[src/rtl/ula_muldiv_ctrl.sv]
// Multi-cycle MULT/MULTU/DIV/DIVU sequencer that borrows the execute-stage
// ULA for one add (multiply) or subtract (divide) per iteration and owns HI/LO.
//
// state  | meaning
// -------+--------------------------------------------------------------
// IDLE   | waiting for start; latches op and operands when start is seen
// PREP   | take operand magnitudes, record result signs, seed accumulators
// ITER   | one shift-add or restoring-divide step per cycle via the ULA
// FIX    | apply signs, handle divide-by-zero, load HI/LO
// DONE   | done pulse, HI/LO valid
module ula_muldiv_ctrl #(
  parameter int XLEN = 32,
  parameter int ITER = 32
) (
  input  logic            clock,
  input  logic            reset,
  input  logic            start,
  input  logic [1:0]      op,
  input  logic [XLEN-1:0] rs_val,
  input  logic [XLEN-1:0] rt_val,
  input  logic [XLEN-1:0] ula_result,
  output logic [XLEN-1:0] ula_in1,
  output logic [XLEN-1:0] ula_in2,
  output logic [3:0]      ula_op,
  output logic            busy,
  output logic            done,
  output logic            div_by_zero,
  output logic [XLEN-1:0] hi,
  output logic [XLEN-1:0] lo
);

  localparam logic [3:0] ULA_ADD = 4'b0010;
  localparam logic [3:0] ULA_SUB = 4'b0110;
  localparam int CW = $clog2(ITER);

  typedef enum logic [2:0] {S_IDLE, S_PREP, S_ITER, S_FIX, S_DONE} state_t;

  state_t state_q, state_d;
  logic [1:0]      op_q, op_d;
  logic [XLEN-1:0] rs_q, rs_d, rt_q, rt_d;
  // multiply: addend |rs|; divide: divisor |rt|
  logic [XLEN-1:0] opnd_q, opnd_d;
  // multiply: {acc_hi, acc_lo}; divide: {R, Q}
  logic [XLEN-1:0] acc_hi_q, acc_hi_d, acc_lo_q, acc_lo_d;
  logic [CW-1:0]   cnt_q, cnt_d;
  logic            sign_q_q, sign_q_d, sign_r_q, sign_r_d;
  logic [XLEN-1:0] hi_q, hi_d, lo_q, lo_d;
  logic            dbz_q, dbz_d;

  logic            is_div, is_signed;
  logic [XLEN-1:0] mag_rs, mag_rt, r_sh;
  logic            carry, msb;
  logic [2*XLEN-1:0] prod;

  assign is_div    = op_q[1];
  assign is_signed = op_q[0];

  // Next-state, datapath updates and ULA drive; ULA inputs are zero outside ITER.
  always_comb begin
    state_d  = state_q;
    op_d     = op_q;
    rs_d     = rs_q;
    rt_d     = rt_q;
    opnd_d   = opnd_q;
    acc_hi_d = acc_hi_q;
    acc_lo_d = acc_lo_q;
    cnt_d    = cnt_q;
    sign_q_d = sign_q_q;
    sign_r_d = sign_r_q;
    hi_d     = hi_q;
    lo_d     = lo_q;
    dbz_d    = dbz_q;
    ula_op   = 4'b0000;
    ula_in1  = '0;
    ula_in2  = '0;
    mag_rs   = (is_signed && rs_q[XLEN-1]) ? -rs_q : rs_q;
    mag_rt   = (is_signed && rt_q[XLEN-1]) ? -rt_q : rt_q;
    r_sh     = {acc_hi_q[XLEN-2:0], acc_lo_q[XLEN-1]};
    msb      = acc_hi_q[XLEN-1];
    carry    = 1'b0;
    prod     = {acc_hi_q, acc_lo_q};

    case (state_q)
      S_IDLE: begin
        if (start) begin
          op_d    = op;
          rs_d    = rs_val;
          rt_d    = rt_val;
          state_d = S_PREP;
        end
      end
      S_PREP: begin
        sign_q_d = is_signed & (rs_q[XLEN-1] ^ rt_q[XLEN-1]);
        sign_r_d = is_signed & rs_q[XLEN-1];
        opnd_d   = is_div ? mag_rt : mag_rs;
        acc_hi_d = '0;
        acc_lo_d = is_div ? mag_rs : mag_rt;
        cnt_d    = CW'(ITER - 1);
        state_d  = S_ITER;
      end
      S_ITER: begin
        if (!is_div) begin
          ula_op   = ULA_ADD;
          ula_in1  = acc_hi_q;
          ula_in2  = acc_lo_q[0] ? opnd_q : '0;
          carry    = (ula_result < acc_hi_q);
          acc_hi_d = {carry, ula_result[XLEN-1:1]};
          acc_lo_d = {ula_result[0], acc_lo_q[XLEN-1:1]};
        end else begin
          ula_op  = ULA_SUB;
          ula_in1 = r_sh;
          ula_in2 = opnd_q;
          // a set shifted-out msb means the true remainder exceeds XLEN bits,
          // so the subtraction always fits and the wrapped result is exact
          if (msb || (r_sh >= opnd_q)) begin
            acc_hi_d = ula_result;
            acc_lo_d = {acc_lo_q[XLEN-2:0], 1'b1};
          end else begin
            acc_hi_d = r_sh;
            acc_lo_d = {acc_lo_q[XLEN-2:0], 1'b0};
          end
        end
        if (cnt_q == '0) state_d = S_FIX;
        else             cnt_d   = cnt_q - 1'b1;
      end
      S_FIX: begin
        dbz_d = 1'b0;
        if (is_div) begin
          if (rt_q == '0) begin
            hi_d  = rs_q;
            lo_d  = '1;
            dbz_d = 1'b1;
          end else begin
            lo_d = sign_q_q ? -acc_lo_q : acc_lo_q;
            hi_d = sign_r_q ? -acc_hi_q : acc_hi_q;
          end
        end else begin
          if (sign_q_q) prod = -prod;
          hi_d = prod[2*XLEN-1:XLEN];
          lo_d = prod[XLEN-1:0];
        end
        state_d = S_DONE;
      end
      S_DONE: state_d = S_IDLE;
      default: state_d = S_IDLE;
    endcase
  end

  // Register update with synchronous reset that aborts any operation in flight.
  always_ff @(posedge clock) begin
    if (reset) begin
      state_q  <= S_IDLE;
      op_q     <= '0;
      rs_q     <= '0;
      rt_q     <= '0;
      opnd_q   <= '0;
      acc_hi_q <= '0;
      acc_lo_q <= '0;
      cnt_q    <= '0;
      sign_q_q <= 1'b0;
      sign_r_q <= 1'b0;
      hi_q     <= '0;
      lo_q     <= '0;
      dbz_q    <= 1'b0;
    end else begin
      state_q  <= state_d;
      op_q     <= op_d;
      rs_q     <= rs_d;
      rt_q     <= rt_d;
      opnd_q   <= opnd_d;
      acc_hi_q <= acc_hi_d;
      acc_lo_q <= acc_lo_d;
      cnt_q    <= cnt_d;
      sign_q_q <= sign_q_d;
      sign_r_q <= sign_r_d;
      hi_q     <= hi_d;
      lo_q     <= lo_d;
      dbz_q    <= dbz_d;
    end
  end

  assign busy        = (state_q != S_IDLE);
  assign done        = (state_q == S_DONE);
  assign div_by_zero = done & dbz_q;
  assign hi          = hi_q;
  assign lo          = lo_q;

endmodule

[config.mk]
export PLATFORM = asap7
export DESIGN_NAME = ula_muldiv_ctrl
export DESIGN_NICKNAME = d
export VERILOG_FILES = /design/src/rtl/ula_muldiv_ctrl.sv
export SDC_FILE = /design/constraint.sdc
export NUM_CORES = 1
export LEC_CHECK = 0
export BUFFER_PORTS_ARGS = -buffer_cell BUFx4_ASAP7_75t_R
export CAP_MARGIN = 5
export CORE_MARGIN = 1
export CORE_UTILIZATION = 54
export CORNER = TC
export DETAILED_ROUTE_END_ITERATION = 8
export MAX_ROUTING_LAYER = M5
export PLACE_DENSITY = 0.79
export SYNTH_ARGS = -nofsm -noshare
export SYNTH_HDL_FRONTEND = slang
export SYNTH_SLANG_ARGS = --single-unit
[constraint.sdc]
# times in ps, capacitances in fF
create_clock -name clock -period 399 [get_ports clock]
set_input_delay 79.8 -clock clock [delete_from_list [all_inputs] [get_ports clock]]
set_output_delay 79.8 -clock clock [all_outputs]
set_load 1 [all_outputs]
# Yosys cells after proc, flatten, opt, wreduce, memory -nomap -nowiden
# Index checks and enable logic that the tools add are counted.
[word_totals]
ff_bits = 237
latchBits = 0
ramBits = 0
mem_bits_ro = 0
wordCells = 74
memories = 0
[classes]
add_sub_neg = 6
n_mul = 0
div_mod_pow = 0
magnitude_cmp = 2
eq_ne = 7
n_shift = 0
muxes = 31
bitwise_logic = 4
n_reduce_logical = 11
[op_table]
columns = ["op", "count"]
rows = [
  ["$mux W32", 18],
  ["$neg A32 Y32", 4],
  ["$pmux W32 S2", 2],
  ["$mux W64", 1],
  ["$neg A64 Y64", 1],
  ["$ge A32 B32 Y1", 1],
  ["$logic_not A32 Y1", 1],
  ["$lt A32 B32 Y1", 1],
  ["$mux W3", 4],
  ["$pmux W3 S4", 1],
  ["$pmux W5 S2", 1],
  ["$eq A3 B2 Y1 const B", 2],
  ["$ne A2 B2 Y1 const B", 3],
  ["$reduce_and A2 Y1", 3],
  ["$logic_not A5 Y1", 1],
  ["$mux W5", 1],
  ["$sub A5 B1 Y5 const B", 1],
  ["$and A1 B1 Y1", 3],
  ["$eq A3 B1 Y1 const B", 1],
  ["$eq A3 B3 Y1 const B", 1],
  ["$logic_not A3 Y1", 1],
  ["$mux W1", 3],
  ["$reduce_bool A3 Y1", 1],
  ["$logic_and A1 B1 Y1", 2],
  ["3 further kinds", 3],
]

# Logic depth before layout (Yosys ltp)
# Gate-level depths: netlist of run 1.
[logic_depth]
depth_word = 5
depth_mapped = 11
depth_no_buf = 9

# Worst setup path after synthesis of run 1
# Ideal clock, no wire load.
[synth_path]
path_kind = "flip-flop to flip-flop"
start = "reg acc_hi_q[3]"
end = "reg hi_q[30] (netlist: hi[30])"
arrival_ps = 387.3
slack_ps = 4.9
path_stages_with_launch = 11
synth_period_minus_slack_ps = 394.1
cell_sequence = "DFFHQNx1 -> BUFx6f -> AND5x2 -> AND5x1 -> AND3x2 -> AND5x2 -> AO21x1 -> XNOR2x2 -> AND2x2 -> OR3x1 -> OA211x2"
[synth_via]
elab_chain_cells = 4
elab_cells_between_ends = 6
classes_between = "2 x add/sub; 4 x mux"
[synth_rtl]
columns = ["item", "line_no", "rtl"]
rows = [
  ["start: declaration", "44", "logic [XLEN-1:0] acc_hi_q, acc_hi_d, acc_lo_q, acc_lo_d;"],
  ["start signal: assignment", "171", "acc_hi_q <= acc_hi_d;"],
  ["$neg A32 Y32", "135", "hi_d = sign_r_q ? -acc_hi_q : acc_hi_q;"],
  ["$mux W32", "135", ""],
  ["$mux W32", "129", "if (rt_q == '0) begin"],
  ["$mux W32 (*)", "128", "if (is_div) begin"],
  ["end signal: assignment", "176", "hi_q <= hi_d;"],
  ["end: declaration", "47", "logic [XLEN-1:0] hi_q, hi_d, lo_q, lo_d;"],
]
# Every way passes the cells marked *; elsewhere a longest branch is shown, timed or not.
# A chain may end at the register's enable or synchronous reset.

# Worst setup path in the final report of run 1
[layout_path]
start = "reg op_q[1]"
end = "out ula_in2[6]"
[layout_via]
elab_chain_cells = 2
[layout_rtl]
columns = ["item", "line_no", "rtl"]
rows = [
  ["start: declaration", "39", "logic [1:0] op_q, op_d;"],
  ["start signal: assignment", "167", "op_q <= op_d;"],
  ["$mux W32", "102", "if (!is_div) begin"],
  ["$mux W32", "83", "case (state_q)"],
  ["end: declaration", "23", "output logic [XLEN-1:0] ula_in2,"],
]
# Every way passes these cells.

==> results.toml, run 1 <==
[sta]
clock_skew_ps = 9.67
worst_pin_slew_ps = 175
clock.fmax_ghz = 2.41
setup_violations = 49
fin_crit_sh_pct = 104
max_slew_margin_pct = 45.4
setup_ws_ps = -15.2
hold_ws_ps = 31.5
final.min_clock_period_ps = 414
rsz0062_at_grt = "yes"
slew_violations = 0
finalHoldViolCount = 0

[drt]
first_pass_iters = 4
dr.max_layer_used = "M5"
wl_per_cell_um = 3.02
wl_um = 7700
routed-wl-m4_um = 1180
drt_iter0_drc = 693
wl_m3_um = 3620
vias = 22300
ant_nets = 0
routedLengthm2_um = 2650
via_per_inst = 8.75
drc = 0

[placed_design]
portBuffers = 233
dp.cells = 2509
pre_cts_slack_ps = 2.27
place.gp.congestion = 0.756
hpwl_um = 5970

[yosys]
ys_types = 40
yosysSeqAreaShare_pct = 26.5
syn_avg_cell_area_um2 = 0.123
netlist_area_um2 = 261
yosys_register_bits = 237
syn_inst = 2129
yosysWarnings = 1

[setup_path]
r2r_setup_slack_ps = 3
cp_max_fo = 8
critPathLaunchType = "flip-flop"
cp.required_ps = 319
cp-end-kind = "output pin"
startpoint = "op_q[1]"
crit_type = "reg2out"
reg2reg_from = "rt_q[2]"
arrival_ps = 334

[min_path]
hp-class = "in2reg"
hold_start = "ula_result[5]"

[grt]
grt_overflow = 0
grt_start_max_net_pins = 109
grt_usage_pct = 20.0
grt_pass1_wl_um = 11200
grt_pass1_vias = 19300

[layout]
nets = 2483
final_cells = 2552
num-fill-cells = 2531
antennaDiodeCount = 0
drive_gt1_share_pct = 47.9
syn2layout_area_growth_pct = 15.5

[clock_tree]
clock_path_buffers = 3
cts_tree = "built"
cts_buffers = 15
cts.clk_slew.worst_paths_ps = 18
ctsHoldBuffers = 0
cts_htree_levels = 1
cts-root-buf = "BUFx8"
clk_latency_ps = 86
cts.sinks = 237

[floorplan]
die_x_um = 24.0
ios = 236
die_h_um = 24.0
dieArea_um2 = 575
initial_core_util_pct = 54.5
rows = 81
core_area_um2 = 479

[power_and_ir_drop]
power.leakage_nw = 323
ir_drop_mv = 6.19
power.density_nw_per_um2 = 10700

[outcome]
outcome = "finished, violations left"
violations = "setup timing"

[job]
cap_violations = 0
[per-stage QoR]
step / cell area [um^2] / setup TNS, ps / util (%) / power (mW)
5_1_grt: 302 / -587 / 62.9 / 3.31
3_5_place_dp: 292 / 0 / 61.0 / 2.68
2_1_floorplan: 261 / 0 / - / 2.32
6_report: 302 / -340 / 62.9 / 3.24
4_1_cts: 299 / -53.6 / 62.3 / 3.19
3_3_place_gp: 292 / 0 / 61.0 / 2.66
[state kept, by name (all words and copies together), names as in the netlist, 3 cells and up]
name,count
state_q,3
acc_hi_q,32
acc_lo_q,32
rt_q,32
lo,32
rs_q,32
hi,32
opnd_q,32
cnt_q,5
[critical path: stages (launching register included)]
cell and delay [ps]:
DFFHQNx3 80, BUFx6f 29, BUFx12f 19, AO21x2 40, BUFx6f 33, NOR2x1 14
BUFx4 26
[cell usage in the layout, fill, tap and decap left out, types with 4 or more instances in the layout]
cell	Yosys	routed
AND5x2	8	8
AOI211x1	38	38
NAND2x1	157	154
BUFx6f	3	31
NOR2x2	1	9
OA22x2	16	16
BUFx3	13	172
BUFx2	185	6
AND4x1	35	34
OA222x2	4	4
XOR2x2	50	50
AO32x1	32	32
OA211x2	176	176
AOI22x1	12	12
OAI22x1	27	27
OAI21x1	18	18
OR3x1	40	40
AOI21x1	31	31
OA21x2	129	129
BUFx4f	0	7
XNOR2x2	123	123
BUFx16f	0	13
AO21x1	225	224
AND3x1	101	99
BUFx4	0	223
AO22x1	12	12
OR2x2	24	23
MAJx2	9	9
DFFHQNx1	237	234
INVx1	159	154
NOR2x1	75	67
AND5x1	16	16
AND2x2	115	115
AO221x1	43	43
[Yosys cell counts]
library cell,count,area share [%]
AND3x1,101,3.4
OR2x2,24,0.80
OAI21x1,18,0.80
XNOR2x2,123,7.6
AO22x1,12,0.60
AND2x2,115,3.9
AND3x2,1,0.039
AND4x1,35,1.4
AO32x1,32,1.4
OR3x1,40,1.3
AO222x2,3,0.20
BUFx2,185,5.2
INVx1,159,2.7
NAND2x1,157,5.3
AOI22x1,12,0.67
AND2x4,1,0.056
BUFx6f,3,0.17
BUFx3,13,0.44
XOR2x2,50,3.1
AND5x1,16,0.71
NOR2x2,1,0.056
AO21x1,225,7.5
DFFHQNx1,237,26
AOI21x1,31,1.4
XOR2x1,1,0.067
OA211x2,176,7.9
OR4x1,3,0.12
AND3x4,1,0.078
OA21x2,129,5.0
AOI221x1,3,0.23
AND5x2,8,0.89
TIELOx1,1,0.017
OA222x2,4,0.27
XNOR2x1,1,0.067
OA22x2,16,0.89
AOI211x1,38,2.5
AO221x1,43,2.4
MAJx2,9,0.45
OAI22x1,27,1.5
NOR2x1,75,2.5
[cells by family (layout without fill, tap and decap cells)]
| logic type | after synthesis | in the layout | share of synthesized area, % |
|---|---|---|---|
| other | 1 | 2 | 0.0168 |
| XOR/XNOR | 175 | 175 | 10.8 |
| AND/OR/NAND/NOR | 578 | 578 | 20.5 |
| AO/OA/AOI/OAI | 769 | 769 | 33.4 |
| adder cells (fa/ha/maj) | 9 | 9 | 0.452 |
| buffers and inverters | 360 | 620 | 8.43 |
| flip-flops | 237 | 237 | 26.5 |
[timing repair]
item / CTS / global route
resized for setup: 9 / 46
gates cloned: 0 / 2
endpoints found under the hold margin: 0 / 0
setup buffers: 8 / 8
pin swaps: 8 / 10
endpoints found under the setup margin: 71 / 75
[worst paths after layout]
kind	depth (start not counted)	to
setup / recovery	6	ula_in2[6]
hold / removal	3	acc_hi_q[4]
setup reg to reg	9	hi[30]
hold reg to reg	1	lo[6]
[routing by layer]
layer  GRT usage (%)  vias up
M5              3.06        0
M3              30.2     2013
M4              4.79      219
M7                 -        -
M6                 -        0
M1                 -     8059
M2              36.7    12000
[power by group]
| part | leakage, nW | internal, mW | switching (mW) |
|---|---|---|---|
| clock network | 7.75 | 0.262 | 0.252 |
| registers | 53.0 | 0.873 | 0.111 |
| logic | 262 | 0.868 | 0.872 |
| total | 323 | 2.00 | 1.23 |
[layout make-up]
type                            count  area, um^2  share of cell area [%]
Multi-Input combinational cell   1531         171                    56.6
Sequential cell                   237        69.2                    22.9
Timing Repair Buffer              436        44.5                    14.8
Inverter                          159        7.09                    2.35
Clock buffer                       24        5.16                    1.71
Tap cell                          162        4.72                    1.57
Tie cell                            2      0.0875                  0.0290
Clock inverter                      1      0.0729                  0.0242
Note: power is estimated with default switching activity, not from simulation.
==> run 2, diff against run 1 <==
Settings changed: CORE_MARGIN 1 to 2.
==> results.toml, run 2 (same netlist as run 1, synthesis figures left out) <==
[floorplan]
core_area_um2 = 474
ios = 236
rows = 80
die_h_um = 26.0
initial_core_util_pct = 55.1
dieArea_um2 = 675
die_x_um = 26.0

[setup_path]
crit_type = "reg2out"
cp.required_ps = 319
reg2reg_depth = 9
cp_max_fo = 39
arrival_ps = 329
cp_cell_sequence = "BUFx3 -> BUFx16f -> OA211x2 -> BUFx4"
critPathLaunchType = "flip-flop"
cp-end-kind = "output pin"
reg2reg_from = "acc_lo_q[11]"
crit_end = "ula_in1[28]"
r2r-end = "hi[12]"
r2r_setup_slack_ps = 4
slowest_delay_ps = 79
slowest_stage = "DFFHQNx3"
startpoint = "op_q[1]"

[placed_design]
place_area_um2 = 293
portBuffers = 233
place.gp.congestion = 0.725
hpwl_um = 6070
dp.cells = 2509
pre_cts_slack_ps = 5.13

[layout]
finalInstanceArea_um2 = 307
final_cells = 2573
syn2layout_area_growth_pct = 17.4
layout_commonest_cell = "DFFHQNx1"
drive_gt1_share_pct = 48.6
final_core_util_pct = 64.7
final_cell_mix = "DFFHQNx1, BUFx4, AO21x1"
nets = 2504
num-fill-cells = 2457
antennaDiodeCount = 0

[sta]
final.min_clock_period_ps = 409
clock.fmax_ghz = 2.45
rsz0062_at_grt = "yes"
max_slew_margin_pct = 38.7
hold_ws_ps = 27.3
fin_tns_setup_ps = -87.3
fin_crit_sh_pct = 102
worst_pin_slew_ps = 196
setup_violations = 20
slew_violations = 0
finalHoldViolCount = 0
clock_skew_ps = 8.75
setup_ws_ps = -9.70

[drt]
drc = 0
ant_nets = 0
vias = 22600
wl_per_cell_um = 3.12
via_per_inst = 8.76
wl_m3_um = 3750
drt_iter0_drc = 752
wl_um = 8020
routedLengthm2_um = 2670
first_pass_iters = 4
routed-wl-m4_um = 1310

[min_path]
hp-class = "in2reg"

[grt]
grt_overflow = 0
grt_pass1_vias = 19200
grt_usage_pct = 17.3
grt_start_max_net_pins = 86
grt_pass1_wl_um = 11400

[outcome]
outcome = "finished, violations left"
violations = "setup timing"

[clock_tree]
ctsHoldBuffers = 0
cts_tree = "built"
cts_htree_levels = 1
cts.clk_slew.worst_paths_ps = 18
clock_path_buffers = 3
cts_buffers = 16
clk_latency_ps = 89
cts.sinks = 237
cts-root-buf = "BUFx8"

[power_and_ir_drop]
ir_drop_mv = 5.25
power.leakage_nw = 331
power_mw = 3.44
power.density_nw_per_um2 = 11200

[job]
cap_violations = 0
-- run 2: cell types whose count changed in the layout (fill, tap and decap cells not counted), sizes merged --
cell  change
BUF      +21
INV       +1
OA21      +1
-- run 2: routing by layer --
layer  vias up  track usage, %  part of all wire (%)
M7           -               -                     0
M6           0               -                     0
M5           0            2.66                   3.6
M4         229            5.49                    16
M3        2097            26.2                    47
M2       12100            30.5                    33
M1        8105               -                     -
-- run 2: worst max-delay path, delay by kind of cell (launching register included) --
kind,cells,cell delay [ps]
buffers and inverters,3,80
flip-flops,1,79
AO/OA/AOI/OAI,1,53
-- run 2: where the power goes --
part	internal (mW)	leakage, nW	switching [mW]
clock network	0.396	11.7	0.274
logic	0.892	266	0.889
registers	0.873	53.0	0.111
total	2.16	331	1.27
-- run 2: cell type report --
cell class	count	area [um^2]	area share [%]
clock buffers	26	7.39	2.41
repair buffers	455	46.7	15.2
flip-flops and latches	237	69.2	22.6
well taps	160	4.67	1.52
tie cells	2	0.0875	0.0285
clock inverters	2	0.146	0.0476
inverters	159	7.09	2.31
multi-input cells	1532	171	55.9
-- run 2: worst min-delay path by stage --
stage	from	end	cells after the start
2_1_floorplan	hi[2]	hi[2]	1
3_3_place_gp	lo[28]	lo[28]	1
3_5_place_dp	hi[31]	hi[31]	1
4_1_cts	ula_result[2]	acc_hi_q[1]	3
5_1_grt	op[1]	op_q[1]	2
6_report	ula_result[2]	acc_hi_q[1]	3
-- run 2: what timing repair did --
item,4_1_cts,5_1_grt
gates resized for setup,11,53
pin swaps,3,27
cloned,0,7
endpoints found under the setup margin,64,95
setup buffers,8,21
==> run 3, diff against run 2 <==
Settings changed: BUFFER_PORTS_ARGS -buffer_cell BUFx4_ASAP7_75t_R to -buffer_cell BUFx2_ASAP7_75t_R.
==> results.toml, run 3 (same netlist as run 1, synthesis figures left out) <==
[power_and_ir_drop]
power_mw = 3.28
swShare_pct = 38.2
intPower_mw = 2.03
comb_power_share_pct = 52.9
power.leakage_nw = 306
power.density_nw_per_um2 = 11100
ir_drop_mv = 5.19
power_frac_seq_pct = 30.1
p_clk_share_pct = 17.1
net-switching-power_mw = 1.25

[placed_design]
place_area_um2 = 285
portBuffers = 233
place.gp.congestion = 0.712
hpwl_um = 6050

[sta]
fin_crit_sh_pct = 101
worst_pin_slew_ps = 206
max_slew_margin_pct = 35.5
clock_skew_ps = 8.06
clock.fmax_ghz = 2.49
setup_ws_ps = -2.45
rsz0062_at_grt = "yes"
slew_violations = 0
finalHoldViolCount = 0
setup_violations = 9
final.min_clock_period_ps = 401

[drt]
drt_iter0_drc = 714
ant_nets = 0
vias = 22400
wl_um = 7910
wl_per_cell_um = 3.10
via_per_inst = 8.78
drc = 0
first_pass_iters = 4

[setup_path]
r2r_setup_slack_ps = 0.7
slowest_stage = "DFFHQNx1"
startpoint = "state_q[1]"
cp_max_fo = 16
critPathLaunchType = "flip-flop"
reg2reg_from = "rs_q[3]"
crit_type = "reg2out"
cp.required_ps = 319
slowest_delay_ps = 76
cp_cell_sequence = "OR2x6 -> AO21x2 -> BUFx16f -> NOR2x2 -> BUFx3"
cp-end-kind = "output pin"
reg2reg_depth = 9
r2r-end = "opnd_q[29]"
crit_end = "ula_in2[2]"
arrival_ps = 322

[clock_tree]
cts.sinks = 237
cts_htree_levels = 1
cts_buffers = 15
cts_tree = "built"
clock_path_buffers = 3
cts.clk_slew.worst_paths_ps = 19
clk_latency_ps = 85
cts-root-buf = "BUFx8"

[layout]
layout_commonest_cell = "DFFHQNx1"
finalInstanceArea_um2 = 296
syn2layout_area_growth_pct = 13.3
antennaDiodeCount = 0
drive_gt1_share_pct = 48.1
final_cell_mix = "DFFHQNx1, AO21x1, BUFx2"
nets = 2485

[floorplan]
rows = 80
ios = 236
die_h_um = 26.0
initial_core_util_pct = 55.1
die_x_um = 26.0
dieArea_um2 = 675
core_area_um2 = 474

[job]
cap_violations = 0

[outcome]
violations = "setup timing"
outcome = "finished, violations left"

[grt]
grt_usage_pct = 17.4
grt_overflow = 0
grt_pass1_vias = 19300
grt_start_max_net_pins = 91
grt_pass1_wl_um = 11500

[min_path]
hp-class = "in2reg"
==> run 3: cell types whose count changed in the layout (fill, tap and decap cells not counted), moves of 3 or more <==
cell,previous run,this run
BUFx4,224,0
BUFx2,3,222
BUFx6f,28,18
BUFx3,183,190
BUFx4f,10,3
BUFx16f,16,13
BUFx24,4,1
NAND2x1,151,154
NAND2x2,6,3
==> run 3: final cells by class <==
cell class	count	area (um^2)
clock inverter	3	0.262
clock buffer	22	5.64
sequential	237	69.2
tie	2	0.0875
fill	2475	178
multi-input combinational	1531	171
tap	160	4.67
timing repair buffer	438	37.5
inverter	159	7.14
==> run 3: repair_timing <==
item | 4_1_cts | 5_1_grt
resized for setup | 43 | 16
cloned | 2 | 1
setup buffers | 8 | 9
pin swaps | 3 | 5
hold endpoints to repair | 0 | 0
endpoints found under the setup margin | 81 | 91
hold buffers | 0 | 0
==> run 3: per-layer routing <==
metal  vias to the layer above  track usage, %  wire length [um]
M1                        8064               -                 -
M2                       12000            30.8              2650
M3                        2171            26.7              3690
M4                         220            5.35              1320
M5                           0            2.25               258
M6                           0               -                 0
M7                           -               -                 0
==> run 3: metrics by stage <==
step                      util, %  cells  setup WS, ps  hold slack (ps)  setup TNS (ps)
final                        62.5   2552         -2.45             25.1           -13.1
after CTS                    62.1   2542         -5.08             23.1           -68.8
after floorplan                 -   2130          4.91             56.4               0
after global routing         62.5   2552         -9.74             22.6            -152
after detailed placement     60.3   2507         0.592             59.1               0
after global placement       60.3   2507          3.63             58.4               0
==> run 3: worst min-delay path by stage <==
stage / start / endpoint / slack, ps / depth (start not counted)
after floorplan: hi[2] / hi[2] / 56 / 1
final: rs_val[13] / rs_q[13] / 25 / 2
after global placement: lo[23] / lo[23] / 58 / 1
after global routing: rs_val[13] / rs_q[13] / 23 / 2
after detailed placement: lo[28] / lo[28] / 59 / 1
after CTS: ula_result[2] / acc_hi_q[1] / 23 / 3
==> run 3: critical path, delay by kind of cell (launching register included) <==
family	cells	cell delay [ps]
and+or+nand+nor	2	59
buffers and inverters	2	46
AOI/OAI and AO/OA	1	34
DFF	1	76
==> run 3: power groups by stage <==
stage	clock network, mW	logic (mW)	registers (mW)
after floorplan	0	1.32	1.00
after global placement	0	1.64	1.00
after detailed placement	0	1.66	1.01
after CTS	0.557	1.69	0.985
after global routing	0.575	1.78	0.990
final	0.560	1.74	0.987
